[config.mk]
export PLATFORM = ihp-sg13g2
export DESIGN_NAME = spi_slave
export DESIGN_NICKNAME = d
export VERILOG_FILES = /design/src/rtl/spi_slave.sv
export SDC_FILE = /design/constraint.sdc
export NUM_CORES = 1
export LEC_CHECK = 0
export BUFFER_PORTS_ARGS = -buffer_cell sg13g2_buf_2
export CORE_ASPECT_RATIO = 0.75
export CORE_MARGIN = 35
export CORE_UTILIZATION = 45
export DETAILED_ROUTE_END_ITERATION = 6
export GPL_TIMING_DRIVEN = 0
export PLACE_DENSITY = 0.65
export RECOVER_POWER = 25
export SYNTH_ARGS = -nofsm -noshare
export SYNTH_HDL_FRONTEND = slang
export SYNTH_SLANG_ARGS = --single-unit
[constraint.sdc]
create_clock -name clk -period 1.6 [get_ports clk]
set_input_delay 0.16 -clock clk [delete_from_list [all_inputs] [get_ports clk]]
set_output_delay 0.16 -clock clk [all_outputs]
set_load 0.02 [all_outputs]
[src/rtl/spi_slave.sv]
// spi_slave: SPI mode-0 slave front end with oversampled inputs, byte deframing and reply serialiser
module spi_slave #(
    parameter int SYNC_STAGES = 2
) (
    input  logic       clk,
    input  logic       rst_n,
    input  logic       spi_sck,
    input  logic       spi_cs_n,
    input  logic       spi_mosi,
    output logic       spi_miso,
    output logic       spi_miso_oe,
    output logic [7:0] rx_data,
    output logic       rx_stb,
    output logic       tsx_start,
    output logic       tsx_end,
    input  logic [7:0] tx_data
);
    typedef enum logic [1:0] {IDLE, LOAD, ACTIVE} state_t;
    state_t state_q, state_d;
    logic [SYNC_STAGES-1:0] sck_sync_q, sck_sync_d, cs_sync_q, cs_sync_d, mosi_sync_q, mosi_sync_d;
    logic sck_dly_q, sck_dly_d, cs_dly_q, cs_dly_d;
    logic sck_s, cs_s, mosi_s, sck_rise, sck_fall, cs_rise, cs_fall;
    logic [6:0] rx_shift_q, rx_shift_d;
    logic [7:0] tx_shift_q, tx_shift_d, rx_data_q, rx_data_d;
    logic [2:0] bit_cnt_q, bit_cnt_d;
    logic rx_stb_q, rx_stb_d;
    // Synchroniser shift and edge detection against the delayed copies
    always_comb begin
        sck_sync_d  = {sck_sync_q[SYNC_STAGES-2:0], spi_sck};
        cs_sync_d   = {cs_sync_q[SYNC_STAGES-2:0], spi_cs_n};
        mosi_sync_d = {mosi_sync_q[SYNC_STAGES-2:0], spi_mosi};
        sck_s       = sck_sync_q[SYNC_STAGES-1];
        cs_s        = cs_sync_q[SYNC_STAGES-1];
        mosi_s      = mosi_sync_q[SYNC_STAGES-1];
        sck_dly_d   = sck_s;
        cs_dly_d    = cs_s;
        sck_rise    = sck_s & ~sck_dly_q;
        sck_fall    = ~sck_s & sck_dly_q;
        cs_rise     = cs_s & ~cs_dly_q;
        cs_fall     = ~cs_s & cs_dly_q;
    end
    // Synchroniser and edge-detect flops; chip select idles deasserted
    always_ff @(posedge clk or negedge rst_n) begin
        if (!rst_n) begin
            sck_sync_q  <= '0;
            cs_sync_q   <= '1;
            mosi_sync_q <= '0;
            sck_dly_q   <= 1'b0;
            cs_dly_q    <= 1'b1;
        end else begin
            sck_sync_q  <= sck_sync_d;
            cs_sync_q   <= cs_sync_d;
            mosi_sync_q <= mosi_sync_d;
            sck_dly_q   <= sck_dly_d;
            cs_dly_q    <= cs_dly_d;
        end
    end
    // State register
    always_ff @(posedge clk or negedge rst_n) begin
        if (!rst_n) state_q <= IDLE;
        else        state_q <= state_d;
    end
    // Next state: a chip-select release overrides everything else
    always_comb begin
        state_d = state_q;
        if (cs_rise) state_d = IDLE;
        else begin
            case (state_q)
                IDLE:    state_d = cs_fall ? LOAD : IDLE;
                LOAD:    state_d = ACTIVE;
                default: state_d = ACTIVE;
            endcase
        end
    end
    // Shift datapath: sample MOSI on SCK rise, advance MISO on SCK fall
    always_comb begin
        rx_shift_d = rx_shift_q;
        tx_shift_d = tx_shift_q;
        bit_cnt_d  = bit_cnt_q;
        rx_data_d  = rx_data_q;
        rx_stb_d   = 1'b0;
        if (state_q == IDLE && cs_fall) bit_cnt_d = 3'd0;
        if (state_q == LOAD && !cs_rise) tx_shift_d = tx_data;
        if (state_q == ACTIVE && !cs_rise && sck_rise) begin
            rx_shift_d = {rx_shift_q[5:0], mosi_s};
            bit_cnt_d  = bit_cnt_q + 3'd1;
            rx_stb_d   = (bit_cnt_q == 3'd7);
            rx_data_d  = (bit_cnt_q == 3'd7) ? {rx_shift_q, mosi_s} : rx_data_q;
        end
        if (state_q == ACTIVE && !cs_rise && sck_fall)
            tx_shift_d = (bit_cnt_q == 3'd0) ? tx_data : {tx_shift_q[6:0], 1'b0};
    end
    // Datapath flops
    always_ff @(posedge clk or negedge rst_n) begin
        if (!rst_n) begin
            rx_shift_q <= '0;
            tx_shift_q <= '0;
            bit_cnt_q  <= '0;
            rx_data_q  <= '0;
            rx_stb_q   <= 1'b0;
        end else begin
            rx_shift_q <= rx_shift_d;
            tx_shift_q <= tx_shift_d;
            bit_cnt_q  <= bit_cnt_d;
            rx_data_q  <= rx_data_d;
            rx_stb_q   <= rx_stb_d;
        end
    end
    // Outputs: MISO driven only inside a transaction, frame pulses decoded from edge flops
    always_comb begin
        spi_miso_oe = (state_q != IDLE);
        spi_miso    = (state_q != IDLE) & tx_shift_q[7];
        tsx_start   = (state_q == IDLE) & cs_fall;
        tsx_end     = cs_rise;
        rx_data     = rx_data_q;
        rx_stb      = rx_stb_q;
    end
endmodule

# Yosys cells after proc, flatten, opt, wreduce, memory -nomap -nowiden
# Cells that the tools add are included.
word_totals:
  reg_bits: 37
  elab_cells: 46
  inputBits: 13
  out_inout_bits: 13
op_classes:
  add_sub_neg: 1
  muxes: 9
  bitwise_logic: 10
  reduce_logical: 12
  eq_ne: 3
ops:
  columns: ["op", "count"]
  rows:
  - ["$mux W8", 3]
  - ["$and A1 B1 Y1", 6]
  - ["$mux W3", 2]
  - ["$reduce_bool A2 Y1", 3]
  - ["$logic_and A1 B1 Y1", 5]
  - ["$mux W2", 2]
  - ["$not A1 Y1", 4]
  - ["$add A3 B1 Y3 const B", 1]
  - ["$eq A3 B3 Y1 const B", 1]
  - ["$logic_not A3 Y1", 1]
  - ["$eq A2 B1 Y1 const B", 1]
  - ["$eq A2 B2 Y1 const B", 1]
  - ["$logic_not A2 Y1", 1]
  - ["$mux W1", 2]
  - ["$reduce_and A2 Y1", 1]
  - ["$logic_not A1 Y1", 1]

# Logic depth before layout (Yosys ltp)
# Gate-level depths: netlist (run 1).
logic_depth:
  ltp_word: 6
  depth_mapped: 6
  ltp_nobuf: 5

# Least setup slack after synthesis (run 1)
# OpenSTA, ideal clock, no wires.
synth_path:
  path_type: "register -> register"
  startpoint: "register state_q[1]"
  endpoint: "register rx_data_q[0] (netlist: rx_data[0])"
  path_slack_ps: 390
  n_path_buf: 0
  synth_period_minus_slack_ps: 1210
  path_stages_with_launch: 5
  setup_ps: 122
  t_arrival_ps: 1088
  required_time_ps: 1478
  cell_sequence: "dfrbpq_1 > nor2b_2 > nand4_1 > nor3_2 > mux2_1"
synth_between:
  elab_chain_cells: 4
synth_rtl:
  columns: ["item", "line_no", "source"]
  rows:
  - ["start: declaration", "19", "state_t state_q, state_d;"]
  - ["start signal: assignment", "61", "else state_q <= state_d;"]
  - ["$eq A2 B2 Y1", "84", "if (state_q == ACTIVE && !cs_rise && sck_rise) begin"]
  - ["$logic_and A1 B1 Y1 (2 in series)", "84", null]
  - ["$reduce_and A2 Y1 (no line)", null, null]
  - ["end signal: assignment", "105", "rx_data_q <= rx_data_d;"]
  - ["end: declaration", "24", "logic [7:0] tx_shift_q, tx_shift_d, rx_data_q, rx_data_d;"]
# No other way between the ends.
# A chain may end at the register's enable or synchronous reset.

# Final worst setup path (run 1)
layout_path:
  startpoint: "register state_q[1]"
  endpoint: "register rx_data_q[4] (netlist: rx_data[4])"
# Same word-level chain as after synthesis.

==> impl_metrics.py, run 1 <==
metrics = {
    "floorplan": {
        "floorplan.tapcells": 0,
        "fp-row-count": 17,
        "die_width_um": 160,
        "io-pin-count": 26,
        "die-area_um2": 22100,
        "core_region_area_um2": 5800,
        "starting_utilization_of_the_core_area_pct": 47.5,
        "dieHeight_um": 138,
    },
    "yosys": {
        "ys_seq_area_share_pct": 65.8,
        "synthesis.area_per_instance_um2": 22.4,
        "netlist-cell-type-count": 21,
        "synthesis.nets": 136,
        "postSynthCellCount": 123,
        "synth_largest_type_area_fraction_pct": 65.8,
        "yosys_warnings": 1,
        "yosysTopAreaCell": "sg13g2_dfrbpq_1",
        "synth.area.top_cells": "sg13g2_dfrbpq_1 (66%), sg13g2_mux2_1 (11%), sg13g2_nand4_1 (3.2%)",
        "synthesis.area_um2": 2750,
        "postSynthRegisterBits": 37,
    },
    "placement": {
        "postPlaceCellArea_um2": 3030,
        "placed_cells": 155,
        "dpl.hpwl_mm": 3.60,
        "place.port_buffers": 25,
        "gpl.final_weighted_congestion": 0.477,
    },
    "global_routing": {
        "gr-total-overflow": 0,
        "grt_max_degree": 9,
        "grt_pass1_wl_mm": 7.28,
        "antenna_found_initial": 0,
        "groute.usage.overall_pct": 2.97,
        "vias_in_the_first_global_route": 1108,
    },
    "cts": {
        "cts_made_buffers": 9,
        "htreeDepth": 3,
        "numClockSinks": 37,
        "clk_pin_slew_ns": 0.04,
        "holdBufCountCts": 0,
        "tritoncts_clock_tree": "built",
        "cts_resized": 0,
        "clk_latency_ns": 0.22,
        "clock_tree.buffer_depth": 2,
        "cts_root_buffer": "sg13g2_buf_4",
        "post-cts-setup-buffers": 0,
    },
    "power_and_ir_drop": {
        "ir_drop_v": 0.00351,
        "leakage_nw": 181,
        "fin_total_pwr_mw": 2.13,
        "p_per_area_nw_per_um2": 667,
    },
    "run_status": {
        "run_status": "finished clean",
    },
    "layout": {
        "final.fill_count": 310,
        "most-common-layout-cells": "sg13g2_dfrbpq_1 (37), sg13g2_buf_2 (24), sg13g2_mux2_1 (16), sg13g2_buf_1 (13)",
        "nets": 180,
        "synthToLayoutAreaGrowth_pct": 15.9,
        "diodes": 0,
        "final_cells": 168,
        "mostFrequentLayoutCell": "sg13g2_dfrbpq_1",
        "final_area_um2": 3190,
        "layout_cell_share_with_drive_strength_beyond_1_pct": 22.0,
    },
    "critical_path": {
        "timing.critical_path.arrival_ns": 1.55,
        "critical_path.startpoint_type": "flop",
        "crit_reg_reg_startpoint": "state_q[1]",
        "timing.critical_path.required_ns": 1.70,
        "timing.setup.critical_path_class": "flop to flop",
        "ff2ff_setup_slack_ns": 0.15,
        "crit_start": "state_q[1]",
        "worst-path-max-fanout": 8,
        "worst_setup_path_end_kind": "flop",
    },
    "sta": {
        "clock.fmax_mhz": 692,
        "hold_violations": 0,
        "grt_setup_unrepaired": "no",
        "final_setup_skew_ns": 0.00580,
        "summed_negative_setup_slack_over_all_endpoints_ns": 0,
        "slew-limit-headroom_pct": 84.5,
        "tightestPinTransition_ns": 0.390,
        "setup_viol": 0,
        "pins_over_their_fanout_limit": 0,
        "final.min_clock_period_ns": 1.45,
        "period_share_pct": 90.3,
        "final_slew_viol_count": 0,
    },
    "detailed_routing": {
        "route.metal3.wl_mm": 2.03,
        "drt_wl_total_mm": 4.73,
        "vias": 1038,
        "post_drt_wl_per_cell_um": 28.1,
        "viasPerCell": 6.18,
        "drt_pre_antenna_iters": 4,
        "route.antenna.remaining_nets": 0,
        "initialDrtViolationCount": 76,
        "route.detailed.drc": 0,
        "metal4_length_um": 129,
        "drt-metal2-wl_mm": 2.57,
    },
    "min_path": {
        "hold_path_class": "input port to flop",
        "hold_start": "spi_mosi",
    },
    "job": {
        "maxCapViolCount": 0,
    },
}
==> report_power, final <==
part           internal [mW]  total, mW  switching, mW
clock network          0.211      0.415          0.203
registers               1.46       1.52         0.0632
logic                 0.0975      0.192         0.0941
total                   1.77       2.13          0.361
==> critical path: stages (launching register included) <==
cell	delay, ns
sg13g2_dfrbpq_1	0.20
sg13g2_nor2b_2	0.15
sg13g2_nand4_1	0.31
sg13g2_nor3_2	0.41
sg13g2_mux2_1	0.25
==> synth_stat cells (all sizes together) <==
cell type,number
and4,1
nor3,4
o21ai,8
nor4,1
or2,1
and2,2
mux2,16
nand2b,6
a21o,3
nand2,9
or4,1
nand4,8
a21oi,4
dfrbpq,37
nor2,1
nand3,8
nor2b,3
inv,5
buf,5
==> metal layers <==
metal   up-vias  share of wire [%]  GRT usage [%]
Metal4        0                2.7              0
Metal1      556                  -              -
Metal3       19                 43           4.65
Metal2      463                 54           7.51
Metal5        -                  0              0
==> state kept, by name, summed over array words and instances, names as in the netlist <==
name,count
rx_data,8
tx_shift_q,8
rx_shift_q,7
bit_cnt_q,3
cs_sync_q,2
mosi_sync_q,2
sck_sync_q,2
state_q,2
cs_dly_q,1
rx_stb,1
sck_dly_q,1
==> per-stage QoR <==
| stage | utilization [%] | worst slack, ns | hold WS, ns |
|---|---|---|---|
| after global placement | 51.4 | 0.162 | 0.184 |
| final | 55.1 | 0.155 | 0.0246 |
| after detailed placement | 52.3 | 0.143 | 0.184 |
| after CTS | 54.8 | 0.127 | 0.0117 |
| after floorplan | - | 0.390 | 0.184 |
| after global routing | 55.1 | 0.0444 | 0.00109 |
==> layout make-up <==
cell class | instances | area [um^2] | area share, %
Multi-Input combinational cell | 76 | 878 | 27.5
Inverter | 5 | 27.2 | 0.852
Timing Repair Buffer | 33 | 292 | 9.15
Buffer | 5 | 36.3 | 1.14
Sequential cell | 37 | 1810 | 56.8
Clock buffer | 9 | 131 | 4.09
Clock inverter | 3 | 16.3 | 0.511
==> logic make-up (layout without fill, tap and decap cells) <==
| family | count (synthesis) | in the layout | share of synthesized area (%) |
|---|---|---|---|
| flip-flops | 37 | 37 | 65.8 |
| multiplexers | 16 | 16 | 10.5 |
| buffers and inverters | 10 | 55 | 2.31 |
| AO/OA/AOI/OAI | 15 | 15 | 5.34 |
| AND/OR/NAND/NOR | 45 | 45 | 16.0 |
==> final timing paths <==
check / to / cells after the start
worst max-delay path: rx_data[4] / 4
worst min-delay path: mosi_sync_q[0] / 1
min in group asynchronous: rx_shift_q[6] / 1
worst max register to register: rx_data[4] / 4
worst min register to register: cs_sync_q[1] / 0
max in group asynchronous: rx_data[6] / 3
Power figures use the tool's default switching activity.
==> run 2, diff against run 1 <==
--- a/config.mk
+++ b/config.mk
@@ -5,13 +5,14 @@
 export SDC_FILE = /design/constraint.sdc
 export NUM_CORES = 1
 export LEC_CHECK = 0
+export ABC_AREA = 1
 export BUFFER_PORTS_ARGS = -buffer_cell sg13g2_buf_2
 export CORE_ASPECT_RATIO = 0.75
 export CORE_MARGIN = 35
 export CORE_UTILIZATION = 45
 export DETAILED_ROUTE_END_ITERATION = 6
 export GPL_TIMING_DRIVEN = 0
-export PLACE_DENSITY = 0.65
+export PLACE_DENSITY = 0.64
 export RECOVER_POWER = 25
 export SYNTH_ARGS = -nofsm -noshare
 export SYNTH_HDL_FRONTEND = slang
==> run 2 against run 1 <==
Against the previous run: routed wire length up 7.2%; area after synthesis is 5.2% higher; highest routed layer unchanged; combinational power up 35%; register-to-register slack is essentially flat; clock skew down 0.0034 ns; sequential share of layout area down 3.2 points; critical endpoint is now rx_data[2]; first-iteration DRC count fell by 36%; fmax down 0.15%.
==> impl_metrics.py, run 2 <==
metrics = {
    "yosys": {
        "yosysTopAreaCell": "sg13g2_dfrbpq_1",
        "synthesis.nets": 183,
        "synthTopCellsByCount": "sg13g2_dfrbpq_1 (37), sg13g2_nand2_1 (32), sg13g2_inv_1 (26)",
        "synthesis.area_per_instance_um2": 17.0,
        "yosys_warnings": 1,
        "postSynthRegisterBits": 37,
        "synth.area.top_cells": "sg13g2_dfrbpq_1 (63%), sg13g2_nand2_1 (8.0%), sg13g2_o21ai_1 (5.6%)",
        "netlist-cell-type-count": 19,
        "synth_largest_type_area_fraction_pct": 62.6,
        "ys.flop_type": "sg13g2_dfrbpq_1",
        "post-synth-top-count-cell": "sg13g2_dfrbpq_1",
        "postSynthCellCount": 170,
        "ys_seq_area_share_pct": 62.6,
        "synthesis.area_um2": 2900,
    },
    "critical_path": {
        "timing.setup.critical_path_class": "flop to flop",
        "worst_setup_path_end_kind": "flop",
        "timing.critical_path.required_ns": 1.69,
        "critical_path.startpoint_type": "flop",
        "worst-path-max-fanout": 8,
        "number_of_cell_instances_on_the_worst_register_to_register_path": 10,
        "timing.critical_path.arrival_ns": 1.53,
    },
    "global_routing": {
        "grt_max_degree": 9,
        "groute.usage.overall_pct": 3.27,
        "gr-total-overflow": 0,
        "vias_in_the_first_global_route": 1262,
        "antenna_found_initial": 0,
        "grt_pass1_wl_mm": 8.06,
    },
    "floorplan": {
        "core_region_area_um2": 5920,
        "io-pin-count": 26,
        "fp-row-count": 17,
        "starting_utilization_of_the_core_area_pct": 48.9,
        "die_width_um": 163,
        "dieHeight_um": 139,
        "floorplan.tapcells": 0,
        "die-area_um2": 22700,
    },
    "detailed_routing": {
        "vias": 1179,
        "route.detailed.drc": 0,
        "route.antenna.remaining_nets": 0,
        "viasPerCell": 5.36,
        "post_drt_wl_per_cell_um": 23.0,
        "drt_wl_total_mm": 5.07,
        "initialDrtViolationCount": 49,
        "drt_pre_antenna_iters": 4,
    },
    "sta": {
        "pins_over_their_fanout_limit": 0,
        "worst_hold_slack_ns": 0.0372,
        "summed_negative_setup_slack_over_all_endpoints_ns": 0,
        "final.setup.worst_slack_ns": 0.153,
        "final.min_clock_period_ns": 1.45,
        "final_slew_viol_count": 0,
        "clock.fmax_mhz": 691,
        "hold_violations": 0,
        "final_setup_skew_ns": 0.00235,
        "slew-limit-headroom_pct": 90.7,
        "grt_setup_unrepaired": "no",
        "setup_viol": 0,
        "period_share_pct": 90.5,
        "tightestPinTransition_ns": 0.233,
    },
    "power_and_ir_drop": {
        "ir_drop_v": 0.00571,
        "leakage_nw": 175,
        "p_per_area_nw_per_um2": 642,
    },
    "placement": {
        "pre_cts_setup_slack_ns": 0.167,
        "dpl.hpwl_mm": 4.02,
        "place.port_buffers": 25,
        "postPlaceCellArea_um2": 3200,
        "gpl.final_weighted_congestion": 0.471,
    },
    "min_path": {
        "min_path_cells": 2,
        "hold_path_class": "input port to flop",
    },
    "cts": {
        "cts_made_buffers": 9,
        "holdBufCountCts": 0,
        "clock_tree.buffer_depth": 2,
        "post-cts-setup-buffers": 0,
        "htreeDepth": 3,
        "clk_latency_ns": 0.22,
        "cts_root_buffer": "sg13g2_buf_4",
        "cts_resized": 0,
        "numClockSinks": 37,
        "tritoncts_clock_tree": "built",
        "clk_pin_slew_ns": 0.04,
    },
    "layout": {
        "layout_cell_share_with_drive_strength_beyond_1_pct": 21.4,
        "diodes": 0,
        "synthToLayoutAreaGrowth_pct": 16.8,
        "final_area_um2": 3380,
        "nets": 232,
        "most-common-layout-cells": "sg13g2_dfrbpq_1 (37), sg13g2_nand2_1 (32), sg13g2_inv_1 (29), sg13g2_buf_2 (26), sg13g2_nor2_1 (19)",
        "mostFrequentLayoutCell": "sg13g2_dfrbpq_1",
    },
    "job": {
        "maxCapViolCount": 0,
    },
    "run_status": {
        "run_status": "finished clean",
    },
}
-- run 2: area by class of cell --
cell class / instances / area [um^2]
Multi-Input combinational cell: 100 / 831
Sequential cell: 37 / 1810
Clock inverter: 3 / 16.3
Clock buffer: 9 / 131
Timing Repair Buffer: 38 / 339
Buffer: 6 / 102
Inverter: 27 / 152
Fill cell: 329 / 2540
-- run 2: power by group --
group          total [mW]  switching (mW)  internal, mW
clock               0.420           0.209         0.211
combinational       0.260           0.161        0.0990
sequential           1.49          0.0402          1.45
-- run 2: kinds of logic (layout without fill, tap and decap cells) --
kind of cell           Yosys count  in the layout  synth area share (%)
AO/OA/AOI/OAI                   20             20                  6.26
buffers and inverters           33             83                  8.77
flip-flops                      37             37                  62.6
AND/OR/NAND/NOR                 80             80                  22.4
-- run 2: routing by layer --
metal	share of wire (%)	GRT usage (%)	wire length (um)
Metal2	58	8.28	2960
Metal4	1.1	0	57
Metal5	0	0	0
Metal3	41	5.13	2050
-- run 2: critical path: stages (launching register included) --
cell	delay (ns)
sg13g2_dfrbpq_1	0.22
sg13g2_inv_4	0.05
sg13g2_nor2_2	0.06
sg13g2_nand2_2	0.05
sg13g2_nor2b_2	0.07
sg13g2_buf_8	0.08
sg13g2_buf_1	0.16
sg13g2_nand2_2	0.20
sg13g2_buf_8	0.13
sg13g2_buf_1	0.14
sg13g2_o21ai_1	0.13
-- run 2: final timing paths --
kind / end / slack [ns] / start
max: rx_data[2] / 0.15 / state_q[1]
min: cs_sync_q[0] / 0.04 / spi_cs_n
max reg2reg: rx_data[2] / 0.15 / state_q[1]
min reg2reg: cs_sync_q[1] / 0.19 / cs_sync_q[0]
max in group asynchronous: rx_data[7] / 0.79 / rst_n
min in group asynchronous: tx_shift_q[3] / 0.24 / rst_n
-- run 2: metrics by stage --
step           std cells  utilization (%)  total power [mW]
6_report             220             57.1              2.17
5_1_grt              220             57.1              2.27
4_1_cts              218             56.6              2.19
3_5_place_dp         206             54.1              1.77
3_3_place_gp         195             52.8              1.74
2_1_floorplan        170                -              1.68
==> run 3, diff against run 2 <==
==> constraint.sdc (replaced) <==
create_clock -name clk -period 1.4 [get_ports clk]
set_input_delay 0.14 -clock clk [delete_from_list [all_inputs] [get_ports clk]]
set_output_delay 0.14 -clock clk [all_outputs]
set_load 0.02 [all_outputs]
==> run 3 against run 2 <==
Against the previous run: core utilization is 0.46 points higher; global-route usage hardly changed; final cell count is 0.91% higher; clock skew is 0.00091 ns higher; sequential power is 15% higher; register-to-register slack worse by 0.03 ns; final area is 0.80% higher; total power is 15% higher; first-iteration DRC count is 35% lower.
==> impl_metrics.py, run 3 (same netlist as run 2, synthesis figures left out) <==
metrics = {
    "critical_path": {
        "cp_slowest_cell": "sg13g2_dfrbpq_1",
        "timing.setup.critical_path_class": "flop to flop",
        "worst_setup_path_end_kind": "flop",
        "worst-path-max-fanout": 8,
        "critical_path.startpoint_type": "flop",
        "timing.critical_path.required_ns": 1.49,
        "buffer_and_inverter_count_on_the_worst_path": 5,
        "timing.critical_path.arrival_ns": 1.37,
        "crit_chain": "inv_4 > nor2_2 > nand2_2 > nor2b_2 > buf_8 > buf_2 > nand2_2 > buf_8 > buf_1 > o21ai_1",
        "crit_path_leading_delay_family": "buffers and inverters",
        "critical_path.max_stage_delay_ns": 0.22,
    },
    "sta": {
        "final_slew_viol_count": 0,
        "grt_setup_unrepaired": "no",
        "pins_over_their_fanout_limit": 0,
        "final_setup_skew_ns": 0.00327,
        "worst_hold_slack_ns": 0.0867,
        "final.min_clock_period_ns": 1.28,
        "hold_violations": 0,
        "tightestPinTransition_ns": 0.231,
        "slew-limit-headroom_pct": 90.8,
        "setup_viol": 0,
        "period_share_pct": 91.3,
        "clock.fmax_mhz": 782,
    },
    "cts": {
        "clk_pin_slew_ns": 0.04,
        "tritoncts_clock_tree": "built",
        "htreeDepth": 3,
        "cts_made_buffers": 9,
        "clk_latency_ns": 0.23,
        "numClockSinks": 37,
        "clock_tree.buffer_depth": 2,
        "cts_root_buffer": "sg13g2_buf_4",
    },
    "floorplan": {
        "fp-row-count": 17,
        "core_region_area_um2": 5920,
        "dieHeight_um": 139,
        "floorplan.tapcells": 0,
        "starting_utilization_of_the_core_area_pct": 48.9,
        "io-pin-count": 26,
        "die_width_um": 163,
        "die-area_um2": 22700,
    },
    "detailed_routing": {
        "route.antenna.remaining_nets": 0,
        "initialDrtViolationCount": 32,
        "viasPerCell": 5.39,
        "route.detailed.drc": 0,
        "vias": 1196,
        "drt_pre_antenna_iters": 4,
        "drt_wl_total_mm": 5.15,
        "post_drt_wl_per_cell_um": 23.2,
    },
    "placement": {
        "dpl.hpwl_mm": 4.02,
        "gpl.final_weighted_congestion": 0.471,
        "placed_cells": 206,
        "place.port_buffers": 25,
    },
    "layout": {
        "final_cells": 222,
        "final_core_util_pct": 57.6,
        "nets": 234,
        "mostFrequentLayoutCell": "sg13g2_dfrbpq_1",
        "layout_cell_share_with_drive_strength_beyond_1_pct": 22.1,
        "most-common-layout-cells": "sg13g2_dfrbpq_1 (37), sg13g2_nand2_1 (32), sg13g2_inv_1 (29), sg13g2_buf_2 (28), sg13g2_nor2_1 (19)",
        "final.fill_count": 328,
        "synthToLayoutAreaGrowth_pct": 17.7,
        "diodes": 0,
    },
    "run_status": {
        "run_status": "finished clean",
    },
    "global_routing": {
        "grt_max_degree": 9,
        "vias_in_the_first_global_route": 1268,
        "gr-total-overflow": 0,
        "antenna_found_initial": 0,
        "groute.usage.overall_pct": 3.30,
        "grt_pass1_wl_mm": 8.14,
    },
    "power_and_ir_drop": {
        "p_per_area_nw_per_um2": 730,
        "ir_drop_v": 0.00653,
        "leakage_nw": 173,
        "fin_total_pwr_mw": 2.49,
    },
    "min_path": {
        "hold_path_class": "input port to flop",
    },
    "job": {
        "maxCapViolCount": 0,
    },
}
## run 3: changes by cell type in the layout (fill, tap and decap cells not counted)
cell                  delta
sg13g2_dlygate4sd3_1     +1
sg13g2_buf_2             +2
sg13g2_buf_1             -1
## run 3: routing by layer
| metal | vias up | routed length [um] | track usage, % |
|---|---|---|---|
| Metal3 | 6 | 2120 | 5.18 |
| Metal4 | 0 | 13 | 0 |
| Metal2 | 529 | 3020 | 8.35 |
| Metal5 | - | 0 | 0 |
| Metal1 | 661 | - | - |
## run 3: area by class of cell
class	instances	area [um^2]	area share (%)
plain buffers	6	102	2.98
clock buffers	9	131	3.83
clock inverters	3	16.3	0.479
inverters	27	152	4.47
multi-input cells	100	831	24.4
flip-flops and latches	37	1810	53.1
repair buffers	40	367	10.7
## run 3: through the flow
| step | instance area (um^2) | TNS [ns] | setup WS, ns |
|---|---|---|---|
| after floorplan | 2900 | 0 | 0.513 |
| final | 3410 | 0 | 0.122 |
| after detailed placement | 3200 | -0.0475 | -0.0335 |
| after global routing | 3410 | 0 | 0.0255 |
| after global placement | 3120 | 0 | 0.426 |
| after CTS | 3390 | 0 | 0.0520 |
## run 3: worst paths after layout
path / startpoint / endpoint / slack (ns) / cells past startpoint
setup / recovery: state_q[1] / rx_data[2] / 0.12 / 10
hold reg to reg: cs_sync_q[0] / cs_sync_q[1] / 0.19 / 0
setup reg to reg: state_q[1] / rx_data[2] / 0.12 / 10
hold / removal: tx_data[6] / tx_shift_q[6] / 0.09 / 3
min in group asynchronous: rst_n / tx_shift_q[3] / 0.23 / 2
max in group asynchronous: rst_n / rx_data[5] / 0.60 / 4
## run 3: timing repair
item                                    in CTS  in global routing
endpoints found under the setup margin       7                  7
pin swaps                                    1                  1
gates resized for setup                      0                  2
setup buffers                                1                  0
hold buffers                                 2                  1
endpoints found under the hold margin        2                  1
## run 3: worst min-delay path, delay by kind of cell
kind | cells | cell delay (ns)
buf+inv | 1 | 0.06
simple gates | 2 | 0.08
## run 3: power by group
group / switching [mW] / total, mW / internal [mW]
clock: 0.240 / 0.482 / 0.242
sequential: 0.0463 / 1.71 / 1.66
combinational: 0.185 / 0.300 / 0.116
